$ cat config.mk
export PLATFORM = ihp-sg13g2
export DESIGN_NAME = mult_div_unit
export DESIGN_NICKNAME = d
export VERILOG_FILES = /design/src/rtl/mdu_pkg.sv /design/src/rtl/mdu_negate.sv /design/src/rtl/mult_div_unit.sv
export SDC_FILE = /design/constraint.sdc
export NUM_CORES = 1
export LEC_CHECK = 0
export BUFFER_PORTS_ARGS = -buffer_cell sg13g2_buf_2
export CORE_UTILIZATION = 61
export CTS_CLUSTER_DIAMETER = 60
export DETAILED_ROUTE_END_ITERATION = 10
export GPL_TIMING_DRIVEN = 0
export PLACE_DENSITY = 0.82
export SLEW_MARGIN = 20
export SYNTH_ARGS = -nofsm -noshare
export SYNTH_HDL_FRONTEND = slang
export SYNTH_HIERARCHICAL = 1
export SYNTH_SLANG_ARGS = --single-unit
export TNS_END_PERCENT = 50
$ cat constraint.sdc
create_clock -name clk -period 2 [get_ports clk]
set_input_delay 0 -clock clk [delete_from_list [all_inputs] [get_ports clk]]
set_output_delay 0 -clock clk [all_outputs]
set_load 0.03 [all_outputs]
$ cat src/rtl/mdu_pkg.sv
// rtl/mdu_pkg.sv - shared op codes, FSM states and sizing helpers for the multiply/divide unit
package mdu_pkg;

  typedef enum logic [1:0] {
    MDU_MULTU = 2'b00,
    MDU_MULT  = 2'b01,
    MDU_DIVU  = 2'b10,
    MDU_DIV   = 2'b11
  } mdu_op_e;

  typedef enum logic [1:0] {
    IDLE = 2'd0,
    CALC = 2'd1,
    FIX  = 2'd2
  } mdu_state_e;

  localparam int MDU_WIDTH = 8;

  function automatic int mdu_cnt_w(input int width);
    return (width > 2) ? $clog2(width) : 1;
  endfunction

endpackage

$ cat src/rtl/mdu_negate.sv
// rtl/mdu_negate.sv - conditional two's-complement negate, modulo 2^WIDTH
module mdu_negate #(
  parameter int WIDTH = 8
) (
  input  logic [WIDTH-1:0] in,
  input  logic             neg,
  output logic [WIDTH-1:0] out
);

  assign out = neg ? (~in + WIDTH'(1)) : in;

endmodule

$ cat src/rtl/mult_div_unit.sv
// rtl/mult_div_unit.sv - iterative multiply/divide unit with private HI/LO result registers
module mult_div_unit
  import mdu_pkg::*;
#(
  parameter int WIDTH = MDU_WIDTH
) (
  input  logic             clk,
  input  logic             rst,
  input  logic             start,
  input  logic [1:0]       op,
  input  logic [WIDTH-1:0] src_a,
  input  logic [WIDTH-1:0] src_b,
  output logic             busy,
  output logic             done,
  output logic             div_by_zero,
  output logic [WIDTH-1:0] hi,
  output logic [WIDTH-1:0] lo
);

  localparam int             CNT_W = mdu_cnt_w(WIDTH);
  localparam logic [CNT_W-1:0] LAST = CNT_W'(WIDTH - 1);

  mdu_state_e         state, state_nxt;
  logic [CNT_W-1:0]   cnt;
  mdu_op_e            op_q;
  logic               sign_a, sign_b, dz_q;
  logic [WIDTH-1:0]   a_raw, b_mag_q;
  logic [2*WIDTH-1:0] acc;
  logic [WIDTH:0]     rem;

  logic               is_mul;
  logic [WIDTH-1:0]   a_mag, b_mag;
  logic [WIDTH-1:0]   addend;
  logic [WIDTH:0]     add_sum;
  logic               sub_ok;
  logic [WIDTH-1:0]   sub_diff, rem_keep;
  logic [2*WIDTH-1:0] prod_fix;
  logic [WIDTH-1:0]   quo_fix, rem_fix;

  assign is_mul = (op_q == MDU_MULTU) || (op_q == MDU_MULT);
  assign busy   = (state != IDLE);

  mdu_negate #(.WIDTH(WIDTH)) u_neg_a (
    .in(src_a), .neg(op[0] & src_a[WIDTH-1]), .out(a_mag)
  );
  mdu_negate #(.WIDTH(WIDTH)) u_neg_b (
    .in(src_b), .neg(op[0] & src_b[WIDTH-1]), .out(b_mag)
  );

  // Multiply: acc = {partial product, remaining multiplier bits}.
  assign addend  = acc[0] ? b_mag_q : '0;
  assign add_sum = {1'b0, acc[2*WIDTH-1:WIDTH]} + {1'b0, addend};

  // Divide: rem already holds the next dividend bit in its LSB; acc low half collects the quotient.
  assign sub_ok   = (rem >= {1'b0, b_mag_q});
  assign sub_diff = rem[WIDTH-1:0] - b_mag_q;
  assign rem_keep = sub_ok ? sub_diff : rem[WIDTH-1:0];

  mdu_negate #(.WIDTH(2*WIDTH)) u_neg_prod (
    .in(acc), .neg(sign_a ^ sign_b), .out(prod_fix)
  );
  mdu_negate #(.WIDTH(WIDTH)) u_neg_quo (
    .in(acc[WIDTH-1:0]), .neg(sign_a ^ sign_b), .out(quo_fix)
  );
  mdu_negate #(.WIDTH(WIDTH)) u_neg_rem (
    .in(rem[WIDTH:1]), .neg(sign_a), .out(rem_fix)
  );

  always_ff @(posedge clk or posedge rst) begin
    if (rst) state <= IDLE;
    else     state <= state_nxt;
  end

  always_comb begin
    state_nxt = state;
    case (state)
      IDLE:    if (start) state_nxt = CALC;
      CALC:    if (cnt == LAST) state_nxt = FIX;
      FIX:     state_nxt = IDLE;
      default: state_nxt = IDLE;
    endcase
  end

  always_ff @(posedge clk or posedge rst) begin
    if (rst) begin
      cnt         <= '0;
      op_q        <= MDU_MULTU;
      sign_a      <= 1'b0;
      sign_b      <= 1'b0;
      dz_q        <= 1'b0;
      a_raw       <= '0;
      b_mag_q     <= '0;
      acc         <= '0;
      rem         <= '0;
      done        <= 1'b0;
      div_by_zero <= 1'b0;
      hi          <= '0;
      lo          <= '0;
    end else begin
      done        <= 1'b0;
      div_by_zero <= 1'b0;
      case (state)
        IDLE: begin
          if (start) begin
            cnt     <= '0;
            op_q    <= mdu_op_e'(op);
            sign_a  <= op[0] & src_a[WIDTH-1];
            sign_b  <= op[0] & src_b[WIDTH-1];
            dz_q    <= op[1] & (src_b == '0);
            a_raw   <= src_a;
            b_mag_q <= b_mag;
            if (op[1]) begin
              acc <= {{WIDTH{1'b0}}, a_mag[WIDTH-2:0], 1'b0};
              rem <= {{WIDTH{1'b0}}, a_mag[WIDTH-1]};
            end else begin
              acc <= {{WIDTH{1'b0}}, a_mag};
              rem <= '0;
            end
          end
        end
        CALC: begin
          cnt <= cnt + CNT_W'(1);
          if (is_mul) begin
            acc <= {add_sum, acc[WIDTH-1:1]};
          end else begin
            acc[WIDTH-1:0] <= {acc[WIDTH-2:0], sub_ok};
            rem            <= {rem_keep, acc[WIDTH-1]};
          end
        end
        FIX: begin
          done <= 1'b1;
          if (is_mul) begin
            hi <= prod_fix[2*WIDTH-1:WIDTH];
            lo <= prod_fix[WIDTH-1:0];
          end else if (dz_q) begin
            hi          <= a_raw;
            lo          <= '1;
            div_by_zero <= 1'b1;
          end else begin
            hi <= rem_fix;
            lo <= quo_fix;
          end
        end
        default: ;
      endcase
    end
  end

endmodule

==> results of run 1 <==
-- cell usage in the layout, fill, tap and decap left out, types with 17 or more instances in the layout --
cell,instances
inv_1,41
dfrbpq_1,68
a22oi_1,21
mux2_1,21
buf_1,87
nand2_1,76
dlygate4sd3_1,20
nand3_1,28
xnor2_1,56
buf_2,40
buf_8,17
nor2_1,35
o21ai_1,90
nand2b_1,32
-- through the flow --
stage	instances	cell area, sq um	setup slack (ps)	total power, mW
floorplan	621	8770	572	5.82
global placement	659	9110	142	6.52
detailed placement	703	9430	261	6.82
CTS	752	10200	223	7.89
global route	752	10200	66.2	8.46
finish	752	10200	164	7.96
-- worst reg2reg max path: stages, from the launching register on --
cell and delay (ps):
dfrbpq_1 190, buf_1 170, nand2b_1 120, a221oi_1 290, o21ai_1 120, buf_2 120
a221oi_1 280, or2_1 160, and3_1 120, nand4_1 120
-- kinds of logic after synthesis --
group	synth area share, %
AND/OR/NAND/NOR	26.2
buffers and inverters	6.00
XOR/XNOR	9.93
AO/OA/AOI/OAI	15.3
multiplexers	4.57
flip-flops	38.0
-- power by group --
part | switching [mW] | internal, mW
registers | 0.381 | 2.68
logic | 2.21 | 1.66
clock network | 0.404 | 0.621
total | 2.99 | 4.96
-- layout make-up --
cell class	instances	area [sq um]
buffer	47	368
clock buffer	17	392
clock inverter	12	65.3
fill	633	3790
inverter	29	158
multi-input combinational	477	4910
sequential	68	3330
timing repair buffer	102	991
-- path summary, 6_finish.rpt --
kind / start / to / slack, ps / cells past startpoint
setup / recovery: rem[1]$_DFFE_PP0P_ / rem[6]$_DFFE_PP0P_ / 160 / 9
hold / removal: start / cnt[2]$_DFFE_PP0P_ / 40 / 4
setup reg to reg: rem[1]$_DFFE_PP0P_ / rem[6]$_DFFE_PP0P_ / 160 / 9
hold reg to reg: lo[1]$_DFFE_PP0P_ / lo[1]$_DFFE_PP0P_ / 280 / 2
max in group asynchronous: rst / rem[4]$_DFFE_PP0P_ / 1360 / 5
min in group asynchronous: rst / rem[7]$_DFFE_PP0P_ / 50 / 3
-- timing repair --
item / in CTS / in global routing
endpoints found under the hold margin: 17 / 0
hold buffers: 20 / 0
setup endpoints to repair: 0 / 0
-- cell usage after synthesis --
library cell	n	share of area (%)
nor2b_2	1	0.14
a22oi_1	21	2.6
xnor2_1	56	9.3
or2_2	5	0.62
xor2_1	4	0.66
o21ai_1	90	9.3
or4_2	4	0.75
nand4_1	14	1.7
nor2_1	35	2.9
buf_2	2	0.21
inv_1	29	1.8
a21o_1	5	0.72
nor4_2	2	0.50
buf_1	43	3.6
nor4_1	7	0.87
nand3b_1	3	0.43
mux2_1	21	4.3
or2_1	10	1.0
nand2b_1	32	3.3
buf_8	1	0.27
nor3_1	9	0.93
a21oi_2	1	0.17
nand2_1	76	6.3
nor2b_1	11	1.1
buf_4	1	0.17
a221oi_1	5	0.83
and2_1	8	0.83
nand3_1	28	2.9
dfrbpq_1	68	38
a21oi_1	16	1.7
and4_1	1	0.17
or3_1	5	0.72
mux2_2	1	0.23
and3_1	3	0.43
or4_1	3	0.50
-- layer usage --
metal / routed length [microns] / part of all wire, %
Metal5: 52 / 0.28
Metal4: 1420 / 7.6
Metal3: 8300 / 44
Metal2: 8880 / 48
-- state kept, by name, summed over array words and instances (netlist names), 2 cells and up --
signal and flops:
a_raw 8, acc 16, b_mag_q 8, cnt 3, hi 8, lo 8
rem 9, state 2
==> impl_metrics.env, run 1 <==
export IMPL_status="finished with violations"
export IMPL_violations="fanout limit"
export IMPL_gp_congestion=0.518
export IMPL_worstPathMaxFanout=8
export IMPL_slowest_delay_ps=290
export IMPL_period_needed_ps=1840
export IMPL_drt_iter0_drc=437
export IMPL_core_area_sq_um=14000
export IMPL_metal4_usage_pct=0.686
export IMPL_die_width_microns=155
export IMPL_use_metal2_pct=27.7
export IMPL_pin_count=40
export IMPL_use_metal3_pct=16.8
export IMPL_tns_ps=0
export IMPL_end_kind="register"
export IMPL_fin_crit_sh_pct=91.8
export IMPL_avgSynthCellArea_sq_um=14.1
export IMPL_placementRows=31
export IMPL_grt_usage_pct=11.0
export IMPL_grt_pass1_vias=4682
export IMPL_grt_first_pass_wirelength_mm=30.0
export IMPL_numClockSinks=68
export IMPL_port_buffer_count=38
export IMPL_clock_latency_ps=340
export IMPL_dieArea_sq_um=24000
export IMPL_drive_above_1_share_pct=9.71
export IMPL_routedWlPerCell_microns=24.8
export IMPL_cts_max_level=4
export IMPL_viasPerCell=6.56
export IMPL_dp_hpwl_mm=14.2
export IMPL_fp_dieH_microns=155
export IMPL_postRouteAntennaNets=0
export IMPL_drcViolationCount=0
export IMPL_clockBufferDepth=2
export IMPL_cpMostUsedCell="a221oi_1"
export IMPL_fin_nets=763
export IMPL_worst_pin_slew_ps=345
export IMPL_area_delta_synth_final_pct=16.5
export IMPL_antenna_found_initial=0
export IMPL_firstDrtPassIters=5
export IMPL_max_freq_mhz=545
export IMPL_cap_violations=0
export IMPL_cpLargestDelayFamily="compound AO/OA/AOI/OAI gates"
export IMPL_cts_tree="done"
export IMPL_slew_headroom_pct=86.3
export IMPL_busiest_layer="Metal2"
export IMPL_fin_util_pct=72.9
export IMPL_critPathKind="register to register"
export IMPL_drv_fanout=1
export IMPL_path_buf_inv=2
export IMPL_hold_violations=0
export IMPL_ir_drop_v=0.0137
export IMPL_numCtsBuffers=17
export IMPL_critical_path_arrival_ps=2040
export IMPL_required_ps=2210
export IMPL_seq_area_frac_synth_pct=38.0
export IMPL_cpMaxStageDelayCell="a221oi_1"
export IMPL_clock_skew_ps=6.68
export IMPL_crit_path_start_kind="register"
export IMPL_cts_resized=0
export IMPL_vias=4930
export IMPL_synth_cell_types=35
export IMPL_p_leak_nw=306
export IMPL_netlist_area_sq_um=8770
export IMPL_netlist_instances=621
export IMPL_grt_max_degree=17
export IMPL_initial_core_util_pct=62.6
export IMPL_path_cells="buf_1 -> nand2b_1 -> a221oi_1 -> o21ai_1 -> buf_2 -> a221oi_1 -> or2_1 -> and3_1 -> nand4_1"
export IMPL_hold_class="input pin to register"
export IMPL_num_tap_cells=0
export IMPL_finalSetupViolations=0
export IMPL_synth_warnings=8
export IMPL_p_per_area_nw_per_um2=779
export IMPL_synth_seq_cells=68
export IMPL_routed_wl_mm=18.7
export IMPL_n_antenna_cell=0
export IMPL_grt_overflow=0
export IMPL_path_clk_slew_ps=40
export IMPL_rsz0062_at_grt="false"
export IMPL_synth_nets=642
export IMPL_cts_root_buffer="buf_4"
export IMPL_drv_slew=0
export IMPL_whs_ps=37.1
export IMPL_post_cts_setup_buffers=0
No activity file was read; power rests on OpenSTA's default activity.
==> inputs of run 2 (changes only) <==
--- a/config.mk
+++ b/config.mk
@@ -11,6 +11,7 @@
 export DETAILED_ROUTE_END_ITERATION = 10
 export GPL_TIMING_DRIVEN = 0
 export PLACE_DENSITY = 0.82
+export RECOVER_POWER = 50
 export SLEW_MARGIN = 20
 export SYNTH_ARGS = -nofsm -noshare
 export SYNTH_HDL_FRONTEND = slang
==> run 2 against run 1 <==
Net effect:
- the run still ends with fanout limit unresolved
- cell count unchanged
- combinational power about the same
- worst hold slack improved by 1.5 ps
- clock power about the same
- sequential share of layout area increased by 0.058 points
- clock skew about the same
- sequential cell count unchanged
- cell area decreased by 0.18%
- maximum frequency increased by 0.21%
- core utilization decreased by 0.13 points
- routed wire length about the same
- critical path depth unchanged
- largest power group unchanged
==> impl_metrics.env, run 2 (same netlist as run 1, synthesis figures left out) <==
export IMPL_status="finished with violations"
export IMPL_violations="fanout limit"
export IMPL_core_area_sq_um=14000
export IMPL_fin_crit_sh_pct=91.6
export IMPL_numCtsBuffers=17
export IMPL_grt_max_degree=17
export IMPL_dp_hpwl_mm=14.2
export IMPL_metal3_wirelength_mm=8.26
export IMPL_initial_core_util_pct=62.6
export IMPL_critical_path_arrival_ps=2040
export IMPL_drive_above_1_share_pct=8.38
export IMPL_hold_violations=0
export IMPL_cap_violations=0
export IMPL_crit_path_start_kind="register"
export IMPL_p_switching_mw=2.99
export IMPL_fin_nets=763
export IMPL_worst_pin_slew_ps=345
export IMPL_worstPathMaxFanout=8
export IMPL_final_cell_count_no_fill=752
export IMPL_tns_ps=0
export IMPL_metal4_length_mm=1.37
export IMPL_pin_count=40
export IMPL_slowest_delay_ps=290
export IMPL_max_freq_mhz=546
export IMPL_end_kind="register"
export IMPL_placementRows=31
export IMPL_period_needed_ps=1830
export IMPL_top_register="acc"
export IMPL_area_delta_synth_final_pct=16.3
export IMPL_drt_iter0_drc=417
export IMPL_cts_resized=0
export IMPL_die_width_microns=155
export IMPL_grt_usage_pct=11.0
export IMPL_clock_latency_ps=340
export IMPL_n_antenna_cell=0
export IMPL_clock_skew_ps=7.15
export IMPL_numClockSinks=68
export IMPL_path_cells="buf_1 -> nand2b_1 -> a221oi_1 -> o21ai_1 -> buf_2 -> a221oi_1 -> or2_1 -> and3_1 -> nand4_1"
export IMPL_drcViolationCount=0
export IMPL_num_tap_cells=0
export IMPL_rsz0062_at_grt="false"
export IMPL_antenna_found_initial=0
export IMPL_fin_util_pct=72.8
export IMPL_p_per_area_nw_per_um2=778
export IMPL_cpMaxStageDelayCell="a221oi_1"
export IMPL_final_cell_mix="buf_1, o21ai_1, nand2_1, dfrbpq_1, xnor2_1"
export IMPL_critPathKind="register to register"
export IMPL_busiest_layer="Metal2"
export IMPL_use_metal2_pct=27.7
export IMPL_dp_cells=703
export IMPL_p_int_mw=4.95
export IMPL_required_ps=2200
export IMPL_gp_congestion=0.518
export IMPL_drv_fanout=1
export IMPL_reg_top3="acc: 16 flops, rem: 9 flops"
export IMPL_postRouteAntennaNets=0
export IMPL_n_fill_cell=637
export IMPL_slew_headroom_pct=86.3
export IMPL_use_metal3_pct=16.8
export IMPL_grt_pass1_vias=4682
export IMPL_p_leak_nw=306
export IMPL_clockBufferDepth=2
export IMPL_swShare_pct=37.6
export IMPL_drv_slew=0
export IMPL_grt_first_pass_wirelength_mm=30.0
export IMPL_cts_root_buffer="buf_4"
export IMPL_cpMostUsedCell="a221oi_1"
export IMPL_path_clk_slew_ps=40
export IMPL_viasPerCell=6.53
export IMPL_finalSetupViolations=0
export IMPL_fp_dieH_microns=155
export IMPL_hold_class="input pin to asynchronous set/reset pin"
export IMPL_layout_commonest_cell="buf_1"
export IMPL_power_frac_comb_pct=48.6
export IMPL_ir_drop_v=0.0149
export IMPL_routed_wl_mm=18.6
export IMPL_vias=4914
export IMPL_power_frac_clock_pct=12.9
export IMPL_dieArea_sq_um=24000
export IMPL_firstDrtPassIters=5
export IMPL_cts_tree="done"
export IMPL_largest_reg_flops=16
export IMPL_routedWlPerCell_microns=24.8
export IMPL_drt_metal2_wl_mm=8.97
export IMPL_cts_max_level=4
export IMPL_grt_overflow=0
export IMPL_seqPwrFrac_pct=38.5
export IMPL_metal4_usage_pct=0.686
export IMPL_port_buffer_count=38
## run 2: cell types whose count changed in the layout (fill, tap and decap cells not counted)
cell   change
buf_1     +10
buf_2     -10
## run 2: power groups by stage
stage | clock network (mW) | registers (mW) | logic (mW)
2_1_floorplan | 0 | 3.09 | 2.72
4_1_cts | 1.04 | 3.05 | 3.80
3_3_place_gp | 0 | 3.12 | 3.40
3_5_place_dp | 0 | 3.07 | 3.74
6_report | 1.02 | 3.06 | 3.86
5_1_grt | 1.10 | 3.11 | 4.23
## run 2: path summary, 6_finish.rpt
path | from | endpoint | slack, ps | cells after the start
min in group clk | start | cnt[2]$_DFFE_PP0P_ | 40 | 4
max reg2reg | rem[1]$_DFFE_PP0P_ | rem[6]$_DFFE_PP0P_ | 170 | 9
max | rem[1]$_DFFE_PP0P_ | rem[6]$_DFFE_PP0P_ | 170 | 9
min | rst | rem[7]$_DFFE_PP0P_ | 40 | 3
max in group asynchronous | rst | b_mag_q[2]$_DFFE_PP0P_ | 1370 | 5
min reg2reg | lo[1]$_DFFE_PP0P_ | lo[1]$_DFFE_PP0P_ | 280 | 2
## run 2: routing by layer
layer	part of all wire, %	vias to the layer above
Metal1	-	2444
Metal2	48	2227
Metal3	44	237
Metal4	7.3	6
Metal5	0.26	-
## run 2: cell type report
type                            instances  area [sq um]  area share (%)
Clock inverter                         12          65.3           0.641
Clock buffer                           17           392            3.84
Inverter                               29           158            1.55
Timing Repair Buffer                  102           973            9.54
Sequential cell                        68          3330            32.7
Buffer                                 47           368            3.61
Multi-Input combinational cell        477          4910            48.1
## run 2: worst max-delay path, delay by kind of cell, from the launching register on
kind | cells | cell delay [ps]
compound gates | 3 | 690
buf+inv | 2 | 290
flops | 1 | 190
simple gates | 4 | 520
## run 2: stage by stage
stage	total power, mW	hold slack [ps]	worst slack, ps	cell area (sq um)
after detailed placement	6.82	205	261	9430
after CTS	7.89	19.6	223	10200
after global placement	6.52	195	142	9110
after floorplan	5.82	95.6	572	8770
final	7.94	38.5	168	10200
after global routing	8.45	29.7	66.2	10200
## run 2: what timing repair did
item / 4_1_cts / 5_1_grt
setup buffers: 0 / 0
hold endpoints to repair: 17 / 0
hold buffers: 20 / 0
==> inputs of run 3 (changes only) <==
==> constraint.sdc (replaced) <==
create_clock -name clk -period 1.8 [get_ports clk]
set_input_delay 0 -clock clk [delete_from_list [all_inputs] [get_ports clk]]
set_output_delay 0 -clock clk [all_outputs]
set_load 0.03 [all_outputs]
==> run 3 against run 2 <==
Net effect:
- the flow still finishes with violations (fanout limit)
- combinational power is 12% higher
- sequential power rose by 11%
- die area unchanged
- global-route usage unchanged
- setup slack lost 110 ps
- worst hold slack got worse by 1.0 ps
- total power increased by 12%
==> impl_metrics.env, run 3 (same netlist as run 1, synthesis figures left out) <==
export IMPL_required_ps=2010
export IMPL_clock_latency_ps=340
export IMPL_metal3_wirelength_mm=8.30
export IMPL_clockBufferDepth=2
export IMPL_crit_path_start_kind="register"
export IMPL_cts_root_buffer="buf_4"
export IMPL_final_cell_mix="buf_1, o21ai_1, nand2_1, dfrbpq_1, xnor2_1"
export IMPL_grt_pass1_vias=4682
export IMPL_finalSetupViolations=0
export IMPL_p_int_mw=5.53
export IMPL_clock_skew_ps=4.39
export IMPL_swShare_pct=37.7
export IMPL_top_register="acc"
export IMPL_routed_wl_mm=18.7
export IMPL_critical_path_arrival_ps=1950
export IMPL_final_setup_worst_slack_ps=61.3
export IMPL_register_area_sq_um=3330
export IMPL_drt_metal2_wl_mm=8.93
export IMPL_drcViolationCount=0
export IMPL_area_delta_synth_final_pct=16.6
export IMPL_numClockSinks=68
export IMPL_cts_tree="done"
export IMPL_worstPathMaxFanout=7
export IMPL_n_fill_cell=639
export IMPL_power_frac_clock_pct=12.8
export IMPL_drv_slew=0
export IMPL_layout_commonest_cell="buf_1"
export IMPL_num_tap_cells=0
export IMPL_fin_nets=766
export IMPL_fp_dieH_microns=155
export IMPL_slew_headroom_pct=86.3
export IMPL_critPathKind="register to register"
export IMPL_hold_violations=0
export IMPL_antenna_found_initial=0
export IMPL_p_switching_mw=3.34
export IMPL_final_cell_count_no_fill=755
export IMPL_p_leak_nw=304
export IMPL_gp_congestion=0.518
export IMPL_drt_iter0_drc=436
export IMPL_fin_crit_sh_pct=96.6
export IMPL_ir_drop_v=0.0166
export IMPL_grt_overflow=0
export IMPL_grt_max_degree=17
export IMPL_power_frac_comb_pct=48.9
export IMPL_largest_reg_flops=16
export IMPL_max_freq_mhz=575
export IMPL_metal4_length_mm=1.46
export IMPL_seqPwrFrac_pct=38.3
export IMPL_dp_hpwl_mm=14.2
export IMPL_multiInputGateArea_sq_um=4910
export IMPL_status="finished with violations"
export IMPL_initial_core_util_pct=62.6
export IMPL_drv_fanout=1
export IMPL_worst_pin_slew_ps=345
export IMPL_die_width_microns=155
export IMPL_dieArea_sq_um=24000
export IMPL_firstDrtPassIters=4
export IMPL_core_area_sq_um=14000
export IMPL_hold_class="input pin to asynchronous set/reset pin"
export IMPL_fin_area_sq_um=10200
export IMPL_violations="fanout limit"
export IMPL_pre_cts_ws_ps=61.1
export IMPL_period_needed_ps=1740
export IMPL_cts_max_level=4
export IMPL_grt_usage_pct=11.0
export IMPL_path_clk_slew_ps=30
export IMPL_viasPerCell=6.54
export IMPL_reg_top3="acc: 16 flops, rem: 9 flops"
export IMPL_grt_first_pass_wirelength_mm=30.0
export IMPL_numCtsBuffers=17
export IMPL_placed_cell_area_sq_um=9430
export IMPL_routedWlPerCell_microns=24.8
export IMPL_cap_violations=0
export IMPL_end_kind="register"
export IMPL_drive_above_1_share_pct=8.87
export IMPL_dp_cells=703
export IMPL_p_per_area_nw_per_um2=868
export IMPL_port_buffer_count=38
export IMPL_postRouteAntennaNets=0
export IMPL_placementRows=31
export IMPL_n_antenna_cell=0
export IMPL_pin_count=40
export IMPL_vias=4940
## run 3: final timing paths
| kind | startpoint | endpoint | slack [ps] | cells past startpoint |
|---|---|---|---|---|
| setup reg to reg | b_mag_q[0]$_DFFE_PP0P_ | rem[5]$_DFFE_PP0P_ | 60 | 8 |
| min in group clk | start | cnt[2]$_DFFE_PP0P_ | 40 | 4 |
| setup / recovery | b_mag_q[0]$_DFFE_PP0P_ | rem[5]$_DFFE_PP0P_ | 60 | 8 |
| max in group asynchronous | rst | rem[4]$_DFFE_PP0P_ | 1170 | 5 |
| hold / removal | rst | rem[7]$_DFFE_PP0P_ | 40 | 3 |
| hold reg to reg | lo[1]$_DFFE_PP0P_ | lo[1]$_DFFE_PP0P_ | 280 | 2 |
## run 3: power by group through the flow
stage / Sequential, mW / Combinational, mW / Clock [mW]
after floorplan: 3.44 / 3.03 / 0
final: 3.40 / 4.34 / 1.14
after CTS: 3.39 / 4.22 / 1.15
after global placement: 3.46 / 3.78 / 0
after global routing: 3.46 / 4.75 / 1.23
after detailed placement: 3.42 / 4.16 / 0
## run 3: cell type report
type / count / area share [%]
plain buffers: 47 / 3.60
clock buffers: 17 / 3.83
clock inverters: 12 / 0.639
inverters: 29 / 1.54
multi-input cells: 477 / 48.0
flip-flops and latches: 68 / 32.6
repair buffers: 105 / 9.79
## run 3: per-stage QoR
step                      hold slack, ps  power, mW  setup TNS (ps)  util, %
final                               37.5       8.88               0     73.0
after global routing                29.8       9.43           -14.8     73.0
after CTS                           19.6       8.77               0     72.9
after global placement               195       7.24           -2520     65.1
after detailed placement             205       7.57               0     67.3
after floorplan                     95.6       6.46               0        -
## run 3: worst max-delay path, stage by stage, from the launching register on
cell	delay, ps
dfrbpq_1	260
nor2b_2	200
a221oi_1	100
buf_2	120
o21ai_1	240
a21oi_2	140
nor4_2	290
or4_1	200
nand3_1	70
## run 3: layer usage
layer | share of wire [%] | up-vias | GRT usage, %
Metal5 | 0.16 | - | 0
Metal4 | 7.8 | 9 | 0.686
Metal3 | 44 | 251 | 16.8
Metal2 | 48 | 2236 | 27.7
Metal1 | - | 2444 | -
## run 3: repair_timing
item,CTS,global route
setup buffers,0,3
hold endpoints to repair,17,0
setup endpoints to repair,0,11
resized for setup,0,2
hold buffers,20,0
